===== config.mk =====
export PLATFORM = ihp-sg13g2
export DESIGN_NAME = poly_tone_gen
export DESIGN_NICKNAME = d
export VERILOG_FILES = /design/src/rtl/poly_tone_gen.sv
export SDC_FILE = /design/constraint.sdc
export NUM_CORES = 1
export LEC_CHECK = 0
export ABC_AREA = 1
export BUFFER_PORTS_ARGS = -buffer_cell sg13g2_buf_1
export CAP_MARGIN = 20
export CORE_MARGIN = 25
export CORE_UTILIZATION = 57
export CTS_BUF_LIST = sg13g2_buf_16
export CTS_CLUSTER_DIAMETER = 40
export DETAILED_ROUTE_END_ITERATION = 10
export PLACE_DENSITY_LB_ADDON = 0.08
export SETUP_SLACK_MARGIN = 0.2
export SLEW_MARGIN = 30
export SYNTH_ARGS = -nofsm -noshare
export SYNTH_HDL_FRONTEND = slang
export SYNTH_SLANG_ARGS = --single-unit

===== constraint.sdc =====
create_clock -name clk -period 3.41 [get_ports clk]
set_clock_uncertainty 0.1 [all_clocks]
set_input_delay 0.341 -clock clk [delete_from_list [all_inputs] [get_ports clk]]
set_output_delay 0.341 -clock clk [all_outputs]
set_load 0.03 [all_outputs]

===== src/rtl/poly_tone_gen.sv =====
// poly_tone_gen: polyphonic buzzer driver. Up to NUM_VOICES pressed keys get
// their own half-period counters; the speaker plays the lowest key or rotates.
// Ports: clk, rst (async high), stop (pause), mode (0 mono / 1 rotate),
//   note[6:0] keys, pitch[2:0] one-hot octave, speaker (square wave),
//   sel (buzzer enable, tied 1), markLED (registered note), voice_count.
module poly_tone_gen #(
  parameter int NUM_VOICES   = 3,
  parameter int CNT_W        = 32,
  parameter int SLICE_CYCLES = 100000,
  parameter int SIM_SHIFT    = 0
) (
  input  logic       clk,
  input  logic       rst,
  input  logic       stop,
  input  logic       mode,
  input  logic [6:0] note,
  input  logic [2:0] pitch,
  output logic       speaker,
  output logic       sel,
  output logic [6:0] markLED,
  output logic [2:0] voice_count
);

  localparam int NV = NUM_VOICES;
  localparam logic [2:0] NV3 = 3'(NUM_VOICES);
  localparam logic [CNT_W-1:0] SLICE_LAST = CNT_W'(SLICE_CYCLES - 1);

  logic [6:0]       note_q;
  logic [2:0]       pitch_q;
  logic [2:0]       pitch_prev;
  logic [CNT_W-1:0] cnt [NV];
  logic [NV-1:0]    phase;
  logic [2:0]       key_idx [NV];
  logic [2:0]       idx_prev [NV];
  logic [NV-1:0]    act;
  logic [NV-1:0]    act_prev;
  logic [NV-1:0]    retrig;
  logic [CNT_W-1:0] half [NV];
  logic [CNT_W-1:0] slice_cnt;
  logic [2:0]       sel_idx;
  logic             oct_ok;
  logic [3:0]       n_set;
  logic [31:0]      base_v;
  logic [31:0]      oct_v;

  function automatic logic [31:0] base_of(input logic [2:0] k);
    case (k)
      3'd0:    return 32'd191112;
      3'd1:    return 32'd170068;
      3'd2:    return 32'd151515;
      3'd3:    return 32'd142857;
      3'd4:    return 32'd127551;
      3'd5:    return 32'd113636;
      default: return 32'd101215;
    endcase
  endfunction

  assign sel     = 1'b1;
  assign markLED = note_q;

  // Voice v takes the (v+1)-th set key counting up from bit 0.
  always_comb begin
    oct_ok = (pitch_q == 3'b001) || (pitch_q == 3'b010) ||
             (pitch_q == 3'b100);
    n_set = '0;
    act   = '0;
    for (int v = 0; v < NV; v++) key_idx[v] = '0;
    for (int b = 0; b < 7; b++) begin
      if (note_q[b]) begin
        for (int v = 0; v < NV; v++) begin
          if (n_set == 4'(v)) begin
            key_idx[v] = 3'(b);
            act[v]     = oct_ok;
          end
        end
        n_set = n_set + 4'd1;
      end
    end
    if (!oct_ok)
      voice_count = 3'd0;
    else if (n_set > {1'b0, NV3})
      voice_count = NV3;
    else
      voice_count = n_set[2:0];
  end

  always_comb begin
    base_v = '0;
    oct_v  = '0;
    for (int v = 0; v < NV; v++) begin
      base_v = base_of(key_idx[v]);
      if (pitch_q[0])
        oct_v = base_v << 1;
      else if (pitch_q[2])
        oct_v = base_v >> 1;
      else
        oct_v = base_v;
      half[v] = CNT_W'(oct_v >> SIM_SHIFT);
    end
  end

  // A voice restarts when its key, its active flag or the octave moves.
  always_comb begin
    for (int v = 0; v < NV; v++)
      retrig[v] = (key_idx[v] != idx_prev[v]) ||
                  (act[v] != act_prev[v]) ||
                  (pitch_q != pitch_prev);
  end

  always_ff @(posedge clk or posedge rst) begin
    if (rst) begin
      note_q     <= '0;
      pitch_q    <= '0;
      pitch_prev <= '0;
      act_prev   <= '0;
      phase      <= '0;
      slice_cnt  <= '0;
      sel_idx    <= '0;
      speaker    <= 1'b0;
      for (int v = 0; v < NV; v++) begin
        cnt[v]      <= '0;
        idx_prev[v] <= '0;
      end
    end else begin
      note_q  <= note;
      pitch_q <= pitch;
      // History only advances while running, so a change seen
      // during stop still retriggers once stop drops.
      if (!stop) begin
        pitch_prev <= pitch_q;
        act_prev   <= act;
        for (int v = 0; v < NV; v++) begin
          idx_prev[v] <= key_idx[v];
          if (retrig[v] || !act[v]) begin
            cnt[v]   <= '0;
            phase[v] <= 1'b0;
          end else if (cnt[v] == half[v] - 1'b1) begin
            cnt[v]   <= '0;
            phase[v] <= ~phase[v];
          end else begin
            cnt[v] <= cnt[v] + 1'b1;
          end
        end
        if (!mode) begin
          slice_cnt <= '0;
          speaker   <= (voice_count != 3'd0) & phase[0];
        end else if (sel_idx >= voice_count) begin
          slice_cnt <= '0;
          sel_idx   <= '0;
          speaker   <= 1'b0;
        end else begin
          speaker <= phase[sel_idx];
          if (slice_cnt == SLICE_LAST) begin
            slice_cnt <= '0;
            if (sel_idx + 3'd1 == voice_count)
              sel_idx <= '0;
            else
              sel_idx <= sel_idx + 3'd1;
          end else begin
            slice_cnt <= slice_cnt + 1'b1;
          end
        end
      end
    end
  end

endmodule


After elaboration in Yosys (flattened, before gate mapping). Index checks and enable logic that the tools add are counted.

Output and inout bits: 12. Register bits after elaboration: 160.

Mux-type cells: 89. Eq/ne operators: 42. Bitwise gates (word level): 5. Add/subtract/negate cells: 14. Magnitude comparators: 3. Reductions and logical operators: 32.

Operators by type and width (count): 32-bit two-way mux (15); 18-bit one-hot mux with 6 select lines (3); 32-bit by 1-bit adder with 32-bit output, second input constant (4); 32-bit equality test (3); 32-bit by 1-bit subtractor with 32-bit output, second input constant (3); 3-bit two-way mux (26); 9-bit two-way mux (6); 32-bit by 17-bit equality test with 1-bit output, second input constant (1); 1-bit two-way mux (32); 4-bit by 1-bit adder with 4-bit output, second input constant (6); 4-bit by 1-bit equality test with 1-bit output, second input constant (6); 4-bit by 2-bit equality test with 1-bit output, second input constant (6); 4-bit logical NOT (6); 4-bit two-way mux (6); 3-bit by 2-bit equality test with 1-bit output, second input constant (7); 3-bit equality test, second input constant (7); 3-bit by 1-bit equality test with 1-bit output, second input constant (4); 3-bit inequality test (4); 1-bit logical OR (11); 3-bit logical NOT (3); 2-bit nonzero test (4); 2-bit AND reduction (3); 4-bit by 2-bit greater-than comparator with 1-bit output, second input constant (1); 1-bit NOT (4); other kinds (10) (14).

Longest topological paths before layout. Gate-level depths: netlist of run 1.

Depth in word-level cells: 22. Gate-level depth with buffers: 29.

Worst setup path before layout of run 1. No wires, ideal clock.

Path kind: register to register. From: register note_q[0] (netlist: markLED[0]). To: register cnt[33] in the netlist's numbering. Required time: 3184 ps. Path buffers: 3. Cell stages (with the launch flop): 24. Arrival time: 2230 ps. Path slack: 954 ps. Cell sequence: dfrbpq_1 buf_8 xor2_1 nand2_2 nand2_2 nand2_2 nand2_2 nand2_2 nand2_2 xnor2_1 nor3_2 nor2_2 nand2_1 o21ai_1 nand2_2 xnor2_1 xnor2_1 nand2_1 nor2_2 nand3_1 nand2_2 buf_8 buf_16 nor3_2.

Word-level cells in the longest chain between the ends: 22. Elaborated cells on any way between the ends: 60. Classes of those cells: add/sub (6); eq/ne (14); mux (35); reduce/logical (5).

Ends and longest elaborated chain: start: declaration (line 28) `logic [6:0] note_q;`; start signal: assignment (line 125) `note_q <= note;`; 1-bit two-way mux * (line 69) `if (note_q[b]) begin`; 4-bit by 1-bit adder with 4-bit output / 4-bit by 1-bit equality test with 1-bit output (equally long branches) (line 76, 71); 4-bit two-way mux / 1-bit two-way mux (equally long branches) (line 69, 71); 4-bit by 1-bit adder with 4-bit output, or another cell as far along (line 76) `n_set = n_set + 4'd1;`; 4-bit two-way mux / 3-bit two-way mux (equally long branches) (line 69, 71); 4-bit by 1-bit adder with 4-bit output, or another cell as far along (line 76); 4-bit two-way mux / 3-bit two-way mux (equally long branches) (line 69, 71); 4-bit by 1-bit adder with 4-bit output, or another cell as far along (line 76); [... 6 more ...]; 3-bit equality test, or another cell as far along (line 47) `case (k)`; 18-bit one-hot mux with 6 select lines (line 47); 32-bit two-way mux (line 94) `else if (pitch_q[2])`; 32-bit two-way mux (line 92) `if (pitch_q[0])`; 32-bit by 1-bit subtractor with 32-bit output (line 137) `end else if (cnt[v] == half[v] - 1'b1) begin`; 32-bit equality test (line 137); 32-bit two-way mux (line 137); 32-bit two-way mux * (line 134) `if (retrig[v] || !act[v]) begin`; end signal: indexed assignment (line 141) `cnt[v] <= cnt[v] + 1'b1;`; end: declaration (line 31) `logic [CNT_W-1:0] cnt [NV];`.

Mark *: on every way between the ends. The rest lies on a longest branch, timed or not. A chain may end at the register's enable or synchronous reset.

Worst setup path after layout of run 1.
From: register note_q[0] (netlist: markLED[0]). To: register phase[1].

Word-level cells in the longest chain between the ends: 22. Elaborated cells on any way between the ends: 61. Classes of those cells: add/sub (6); eq/ne (14); mux (34); reduce/logical (7).

Ends and longest elaborated chain: 1-bit two-way mux * (line 69); 4-bit by 1-bit adder with 4-bit output / 4-bit by 1-bit equality test with 1-bit output (equally long branches) (line 76, 71); 4-bit two-way mux / 1-bit two-way mux (equally long branches) (line 69, 71); 4-bit by 1-bit adder with 4-bit output, or another cell as far along (line 76); 4-bit two-way mux / 3-bit two-way mux (equally long branches) (line 69, 71); 4-bit by 1-bit adder with 4-bit output, or another cell as far along (line 76); 4-bit two-way mux / 3-bit two-way mux (equally long branches) (line 69, 71); 4-bit by 1-bit adder with 4-bit output, or another cell as far along (line 76); [... 6 more ...]; 3-bit equality test, or another cell as far along (line 47); 18-bit one-hot mux with 6 select lines (line 47); 32-bit two-way mux (line 94); 32-bit two-way mux (line 92); 32-bit by 1-bit subtractor with 32-bit output (line 137); 32-bit equality test (line 137); 2-bit nonzero test (no line); 2-bit AND reduction (no line); end signal: indexed assignment (line 139) `phase[v] <= ~phase[v];`; end: declaration (line 32) `logic [NV-1:0] phase;`.

Marks and branches as above.

==> results of run 1 <==
power by group through the flow:
stage | registers (mW) | clock network (mW) | logic (mW)
5_1_grt | 2.61 | 2.94 | 0.555
2_1_floorplan | 2.62 | 0 | 0.391
3_3_place_gp | 2.62 | 0 | 0.480
3_5_place_dp | 2.62 | 0 | 0.483
6_report | 2.61 | 2.83 | 0.496
4_1_cts | 2.61 | 2.85 | 0.489
logic make-up (layout without fill, tap and decap cells):
| logic type | Yosys count | count (layout) | share of synthesized area |
|---|---|---|---|
| buffers and inverters | 207 | 309 | 0.07698 |
| muxes | 4 | 4 | 0.003923 |
| other | 2 | 2 | 0.0007846 |
| xor gates and xnor gates | 54 | 54 | 0.04237 |
| AOI/OAI and AO/OA | 107 | 107 | 0.05490 |
| and+or+nand+nor | 869 | 869 | 0.4000 |
| DFF | 159 | 159 | 0.4210 |
registers in the layout (all words and copies together) (netlist names):
register    count
cnt            96
slice_cnt      32
idx_prev        9
markLED         7
act_prev        3
phase           3
pitch_prev      3
pitch_q         3
sel_idx         2
speaker         1
through the flow:
step / instance area, sq um / worst slack (ns)
after global routing: 20960 / 0.2062
after global placement: 18660 / 0.4683
after detailed placement: 18660 / 0.4277
after CTS: 20930 / 0.3892
after floorplan: 18500 / 0.9536
final: 20960 / 0.4841
repair_timing:
action,4_1_cts,5_1_grt
endpoints found under the setup margin,0,16
hold buffers,2,1
setup buffers,0,2
gates resized for setup,0,2
hold endpoints to repair,2,1
area by class of cell:
type,count,area (sq um)
fillers,1629,10930
tie cells,2,14.52
flip-flops and latches,159,7789
clock buffers,49,2223
inverters,161,912.6
multi-input cells,1034,9273
repair buffers,98,742.1
clock inverters,1,5.443
layer usage:
| metal | share of wire | wire, um | track usage |
|---|---|---|---|
| Metal2 | 0.52 | 17530 | 0.2163 |
| Metal3 | 0.45 | 15220 | 0.1431 |
| Metal4 | 0.034 | 1156 | 0.0002506 |
| Metal5 | 0.0015 | 50 | 0 |
worst min path at each step:
stage                     startpoint         end  slack [ns]  cells past startpoint
after floorplan              cnt[95]     cnt[95]        0.16                      1
after global placement       cnt[95]     cnt[95]        0.18                      1
after detailed placement     cnt[95]     cnt[95]        0.18                      1
after CTS                    note[2]  markLED[2]        0.02                      1
after global routing         note[2]  markLED[2]        0.01                      1
final                        note[2]  markLED[2]        0.04                      1
worst max-delay path: stages, from the launching register on:
cell and delay, ns:
dfrbpq_1 0.26, xnor2_1 0.13, nand2_1 0.12, nand2_2 0.06
nand2_2 0.11, nand3_1 0.10, nand2_2 0.11, xnor2_1 0.16
nor2_2 0.09, nand2_2 0.13, nand2_1 0.11, buf_1 0.17
nand3_1 0.09, nand2_1 0.08, nand2_1 0.08, nand2_1 0.04
nand2_1 0.05, nor2_1 0.05, nand2_1 0.06, nor2_1 0.07
nand2_1 0.07, nor2_2 0.08, nand3_1 0.12, nand2_2 0.10
buf_2 0.15, nand2_1 0.07, nand2_1 0.04
placed cells by master, fill, tap and decap left out, types with 8 or more instances in the layout:
| cell | instances |
|---|---|
| a21oi_1 | 54 |
| buf_1 | 93 |
| buf_16 | 49 |
| dfrbpq_1 | 159 |
| inv_1 | 150 |
| inv_2 | 8 |
| nand2_1 | 265 |
| nand2_2 | 34 |
| nand2b_1 | 12 |
| nand3_1 | 100 |
| nand4_1 | 20 |
| nor2_1 | 218 |
| nor2_2 | 16 |
| nor2b_1 | 18 |
| nor2b_2 | 15 |
| nor3_1 | 115 |
| nor3_2 | 12 |
| nor4_1 | 22 |
| o21ai_1 | 39 |
| xnor2_1 | 46 |
| xor2_1 | 8 |
==> flow_summary.yaml, run 1 <==
run_status:
  outcome: "complete, but fails checks"
  failed_checks: "fanout limit"
routing:
  drt-initial-drc-count: 563
  drc_errors: 0
  routed_via_density: 6.188
  routed_wl_um: 33950
  wl_per_cell_um: 22.57
  first_pass_iters: 5
  antenna_left: 0
  vias: 9307
cells_and_area:
  fin_cells: 1504
  finish.utilization: 0.6572
  diodes: 0
  area_growth_syn_to_layout_pct: 13.29
  drive_above_1_share: 0.09508
  fin_nets: 1519
power_and_ir_drop:
  seqPwrFrac: 0.439
  p_per_area_nw_per_um2: 283.1
  switchingPower_mw: 1.108
  swShare: 0.1867
  ir_worst_vdd_v: 0.007164
  p_clk_frac: 0.477
  power_leakage_nw: 805.4
  p_comb_frac: 0.084
  power.total_mw: 5.933
  p_int_mw: 4.825
setup_path:
  cp-startpoint: "markLED[0]"
  crit-reg2reg-launch: "markLED[0]"
  crit_end: "phase[1]"
  r2r_cells: 26
  end_kind: "flop"
  required_ns: 3.49
  r2r_end: "phase[1]"
  worstPathArrival_ns: 3.00
  path_max_fanout: 8
  worstSetupPathType: "flop to flop"
  r2r_slack_ns: 0.48
  start_kind: "flop"
yosys:
  seq_area_frac_synth: 0.4210
  ys_top_cells_by_area: "dfrbpq_1 42%, nand2_1 10%, nor2_1 8.6%"
  netlist_instances: 1402
  ys_top_cells_by_count: "265 x nand2_1, 218 x nor2_1, 159 x dfrbpq_1"
  yosysMostFrequentCell: "nand2_1"
  ys.flop_type: "dfrbpq_1"
  synth_area_per_cell_sq_um: 13.20
  yosysWarnings: 1
  syn_nets: 1416
  yosysTopAreaCell: "dfrbpq_1"
  syn_area_sq_um: 18500
  ys_ff_latch: 159
  yosysTopAreaCellShare: 0.4210
  synthDistinctLibCells: 37
placed_design:
  gp_congestion: 0.4812
  place_inst: 1449
  portBuffers: 23
  place_hpwl_um: 25780
flow_run:
  cap_viol_max_count: 0
global_route:
  antenna_found_initial: 0
  grt_start_max_net_pins: 17
  grt_use_total: 0.08801
  grt-ovfl-total: 0
  grt_first_pass_wirelength_um: 56240
  grt_pass1_vias: 9340
sta:
  max_freq_ghz: 0.3418
  fin_crit_ns: 2.926
  worst_pin_slew_ns: 0.3361
  setup_tns_ns: 0
  setup_viol: 0
  drv_fanout: 1
  final_max_slew_viol_count: 0
  period_share: 0.8580
  holdWs_ns: 0.04107
  slew_headroom: 0.8660
  rsz0062_at_grt: "false"
  final-hold-violation-count: 0
floorplanning:
  die_height_um: 230.2
  die_area_sq_um: 52970
  start_util: 0.5801
  fp.coreArea_sq_um: 31890
  die_width_um: 230.2
  taps: 0
  ioPinCount: 26
  rows: 47
hold_path:
  hp-class: "input port to flop"
cts:
  cts-root-buf: "buf_16"
  path_clk_slew_ns: 0.02
  insertion_delay_ns: 0.30
  clockBufferDepth: 3
  clkSinkCount: 159
  numCtsBuffers: 49
  cts_tree: "built"
  ctsHtreeMaxLevel: 5
Power figures use the tool's default switching activity.
==> run 2, diff against run 1 <==
Settings changed: ABC_CLOCK_PERIOD_IN_PS from default to 3410, CORE_MARGIN 25 to 17.
==> run 2 against run 1 <==
The flow still finishes with violations (fanout limit). Combinational power increased by 2%. Worst setup slack worse by 0.012 ns. Via count increased by 1.1%. Utilization is essentially flat. Design area hardly changed. Critical path type unchanged. Highest routed layer unchanged.
==> flow_summary.yaml, run 2 (same netlist as run 1, synthesis figures left out) <==
cts:
  ctsHoldBuffers: 0
  cts_tree: "built"
  cts-root-buf: "buf_16"
  clkSinkCount: 159
  insertion_delay_ns: 0.28
  path_clk_slew_ns: 0.02
  clockBufferDepth: 3
  numCtsBuffers: 49
  ctsHtreeMaxLevel: 5
cells_and_area:
  diodes: 0
  final_common_cell: "nand2_1"
  final_cell_mix: "265 x nand2_1, 218 x nor2_1, 159 x dfrbpq_1, 150 x inv_1, 115 x nor3_1"
  area_growth_syn_to_layout_pct: 13.28
  fill_cells: 1666
  final_area_sq_um: 20960
  largest_reg_flops: 96
  drive_above_1_share: 0.09767
  top_register: "cnt"
  fin_nets: 1520
  reg_top3: "cnt (96), slice_cnt (32), idx_prev (9)"
floorplanning:
  rows: 47
  die_area_sq_um: 45860
  fp.coreArea_sq_um: 31890
  die_width_um: 214.2
  start_util: 0.5801
  die_height_um: 214.2
  ioPinCount: 26
  taps: 0
routing:
  antenna_left: 0
  drt-initial-drc-count: 454
  vias: 9408
  wl_per_cell_um: 22.80
  drc_errors: 0
  first_pass_iters: 4
  routed_wl_um: 34320
  routed_via_density: 6.251
sta:
  worst_pin_slew_ns: 0.3257
  drv_fanout: 1
  max_freq_ghz: 0.3404
  setup_tns_ns: 0
  holdWs_ns: 0.03898
  fin_crit_ns: 2.937
  slew_headroom: 0.8701
  setup_viol: 0
  final_max_slew_viol_count: 0
  rsz0062_at_grt: "true"
  period_share: 0.8614
  final-hold-violation-count: 0
placed_design:
  place_hpwl_um: 26020
  portBuffers: 23
  place_area_sq_um: 18650
  gp_congestion: 0.4810
power_and_ir_drop:
  swShare: 0.1859
  switchingPower_mw: 1.103
  p_clk_frac: 0.476
  p_int_mw: 4.829
  p_per_area_nw_per_um2: 283.0
  power_leakage_nw: 796.5
  power.total_mw: 5.932
  ir_worst_vdd_v: 0.004860
  p_comb_frac: 0.085
  seqPwrFrac: 0.439
setup_path:
  end_kind: "flop"
  required_ns: 3.47
  path_max_fanout: 8
  worstSetupPathType: "flop to flop"
  worstPathArrival_ns: 3.00
  start_kind: "flop"
  crit-reg2reg-launch: "markLED[0]"
  cp-startpoint: "markLED[0]"
global_route:
  grt_first_pass_wirelength_um: 56610
  grt_pass1_vias: 9319
  grt-ovfl-total: 0
  grt.busiest_layer: "Metal2"
  grt_start_max_net_pins: 17
  metal2_usage: 0.2439
  grt_use_total: 0.1021
  antenna_found_initial: 0
  metal4_usage: 0.001928
  use_metal3: 0.1699
run_status:
  failed_checks: "fanout limit"
  outcome: "complete, but fails checks"
hold_path:
  hp-class: "input port to flop"
  worstHoldStart: "note[6]"
flow_run:
  cap_viol_max_count: 0
[run 2: worst paths after layout]
check | end | slack [ns] | cells past startpoint
worst max-delay path | phase[1] | 0.47 | 24
worst min-delay path | markLED[6] | 0.04 | 1
worst max register to register | phase[1] | 0.47 | 24
worst min register to register | speaker | 0.19 | 2
max in group asynchronous | cnt[14] | 2.13 | 6
min in group asynchronous | markLED[6] | 0.20 | 2
[run 2: layout make-up]
type                            instances  area, sq um  share of cell area
Tie cell                                2        14.52           0.0006926
Sequential cell                       159         7789              0.3717
Clock inverter                          1        5.443           0.0002597
Timing Repair Buffer                   99        740.3             0.03532
Clock buffer                           49         2223              0.1061
Inverter                              161        912.6             0.04355
Multi-Input combinational cell       1034         9273              0.4425
[run 2: timing repair]
| action | 4_1_cts | 5_1_grt |
|---|---|---|
| hold endpoints to repair | 0 | 0 |
| resized for setup | 0 | 3 |
| setup buffers | 0 | 8 |
| setup endpoints to repair | 0 | 33 |
[run 2: power groups by stage]
stage	Sequential [mW]	Combinational, mW	Clock, mW
floorplan	2.62	0.391	0
global placement	2.62	0.482	0
detailed placement	2.62	0.487	0
CTS	2.61	0.490	2.84
global route	2.61	0.563	2.93
finish	2.61	0.505	2.82
[run 2: metal layers]
metal	wire, um	part of all wire
Metal2	17080	0.50
Metal3	15780	0.46
Metal4	1439	0.042
Metal5	23	0.00067
[run 2: per-stage QoR]
stage	util	setup WS [ns]	instances
5_1_grt	0.6571	0.1811	1505
3_3_place_gp	0.5848	0.3900	1447
2_1_floorplan	-	0.9536	1402
3_5_place_dp	0.5848	0.3199	1447
4_1_cts	0.6546	0.2951	1497
6_report	0.6571	0.4725	1505
[run 2: critical path, cell delays in order, from the launching register on]
cell and delay, ns:
dfrbpq_1 0.26, xor2_1 0.19, nand2_2 0.09, nand2_2 0.04, nand2_2 0.11, nand3_1 0.10
nand2_2 0.11, xnor2_1 0.16, nor2_2 0.09, nand2_2 0.13, nand2_1 0.13, buf_2 0.14
and2_1 0.12, nand2_1 0.05, nand2_1 0.05, xnor2_1 0.09, nand2_1 0.06, nor2_1 0.06
nand3_1 0.10, nor2_2 0.08, nand3_1 0.16, nand2_2 0.12, buf_2 0.15, nand2_1 0.07
nand2_1 0.04
==> run 3, diff against run 2 <==
Settings changed: RECOVER_POWER from default to 25.
==> run 3 against run 2 <==
The run still ends with fanout limit unresolved. Count of clock-buffer cells in the layout unchanged. Global-route usage unchanged. Final cell count unchanged. Critical path type unchanged. Critical endpoint unchanged. Largest power group unchanged.
==> flow_summary.yaml, run 3 (same netlist as run 1, synthesis figures left out) <==
cts:
  cts_tree: "built"
  ctsHoldBuffers: 0
  ctsHtreeMaxLevel: 5
  cts-root-buf: "buf_16"
  insertion_delay_ns: 0.28
  clkSinkCount: 159
  path_clk_slew_ns: 0.02
  clockBufferDepth: 3
  numCtsBuffers: 49
setup_path:
  path_max_fanout: 8
  required_ns: 3.47
  end_kind: "flop"
  start_kind: "flop"
  worstSetupPathType: "flop to flop"
  worstPathArrival_ns: 3.00
flow_run:
  cap_viol_max_count: 0
sta:
  final_max_slew_viol_count: 0
  period_share: 0.8615
  drv_fanout: 1
  setup_viol: 0
  fin_crit_ns: 2.938
  max_freq_ghz: 0.3404
  rsz0062_at_grt: "true"
  final-hold-violation-count: 0
  worst_pin_slew_ns: 0.3243
  slew_headroom: 0.8707
  setup_tns_ns: 0
global_route:
  grt_start_max_net_pins: 17
  grt_pass1_vias: 9319
  grt_first_pass_wirelength_um: 56610
  grt-ovfl-total: 0
  grt_use_total: 0.1021
  antenna_found_initial: 0
floorplanning:
  fp.coreArea_sq_um: 31890
  die_area_sq_um: 45860
  taps: 0
  ioPinCount: 26
  start_util: 0.5801
  die_height_um: 214.2
  die_width_um: 214.2
  rows: 47
routing:
  wl_metal4_um: 1469
  first_pass_iters: 4
  routed_via_density: 6.243
  drt-initial-drc-count: 454
  drc_errors: 0
  vias: 9395
  antenna_left: 0
  routed_wl_um: 34320
  drt-metal2-wl_um: 17060
  wl_per_cell_um: 22.80
  wl_metal3_um: 15760
placed_design:
  place_hpwl_um: 26020
  gp_congestion: 0.4810
  portBuffers: 23
run_status:
  failed_checks: "fanout limit"
  outcome: "complete, but fails checks"
cells_and_area:
  finish.utilization: 0.6571
  final_common_cell: "nand2_1"
  largest_reg_flops: 96
  top_register: "cnt"
  fin_nets: 1520
  final_cell_mix: "265 x nand2_1, 218 x nor2_1, 159 x dfrbpq_1, 151 x inv_1, 115 x nor3_1"
  drive_above_1_share: 0.09701
  diodes: 0
  reg_top3: "cnt (96), slice_cnt (32), idx_prev (9)"
  area_growth_syn_to_layout_pct: 13.27
power_and_ir_drop:
  ir_worst_vdd_v: 0.004859
  p_per_area_nw_per_um2: 283.1
  power_leakage_nw: 796.5
hold_path:
  hp-class: "input port to flop"
-- run 3: final timing paths --
path                            depth (start not counted)  slack (ns)  startpoint         end
worst max-delay path                                   24        0.47  markLED[0]    phase[1]
worst min-delay path                                    1        0.04     note[6]  markLED[6]
worst max register to register                         24        0.47  markLED[0]    phase[1]
worst min register to register                          2        0.19     speaker     speaker
max in group asynchronous                               6        2.06         rst     cnt[14]
min in group asynchronous                               2        0.26         rst  markLED[6]
-- run 3: power breakdown --
part	switching, mW	internal [mW]	total [mW]
Sequential	0.0282	2.58	2.61
Combinational	0.333	0.171	0.504
Clock	0.742	2.08	2.82
Total	1.10	4.83	5.93
-- run 3: repair_timing --
item                       4_1_cts  5_1_grt
setup endpoints to repair        0       33
setup buffers                    0        8
resized for setup                0        3
-- run 3: worst max-delay path, cell delays in order, from the launching register on --
cell and delay [ns]:
dfrbpq_1 0.26, xor2_1 0.19, nand2_2 0.09, nand2_2 0.04, nand2_2 0.11, nand3_1 0.10
nand2_2 0.11, xnor2_1 0.16, nor2_2 0.09, nand2_2 0.13, nand2_1 0.13, buf_2 0.14
and2_1 0.12, nand2_1 0.05, nand2_1 0.05, xnor2_1 0.09, nand2_1 0.06, nor2_1 0.06
nand3_1 0.10, nor2_2 0.08, nand3_1 0.16, nand2_2 0.12, buf_2 0.15, nand2_1 0.07
nand2_1 0.04
-- run 3: per-stage QoR --
step                worst slack [ns]  hold slack (ns)  area, sq um  power (mW)  instances
floorplan                     0.9536           0.1593        18500       3.011       1402
global placement              0.3900           0.1848        18650       3.104       1447
detailed placement            0.3199           0.1904        18650       3.110       1447
CTS                           0.2951         0.004103        20880       5.939       1497
global route                  0.1811          0.01057        20960       6.100       1505
finish                        0.4723          0.03904        20960       5.933       1505
-- run 3: area by class of cell --
class / count / area [sq um]
sequential: 159 / 7789
inverter: 161 / 910.8
clock inverter: 1 / 5.443
timing repair buffer: 99 / 740.3
multi-input combinational: 1034 / 9273
fill: 1667 / 10940
tie: 2 / 14.52
clock buffer: 49 / 2223
-- run 3: metal layers --
metal   GRT usage  vias to the layer above  part of all wire
Metal2     0.2439                     4279              0.50
Metal1          -                     4864                 -
Metal4   0.001928                        6             0.043
Metal3     0.1699                      246              0.46
Metal5          0                        -           0.00067
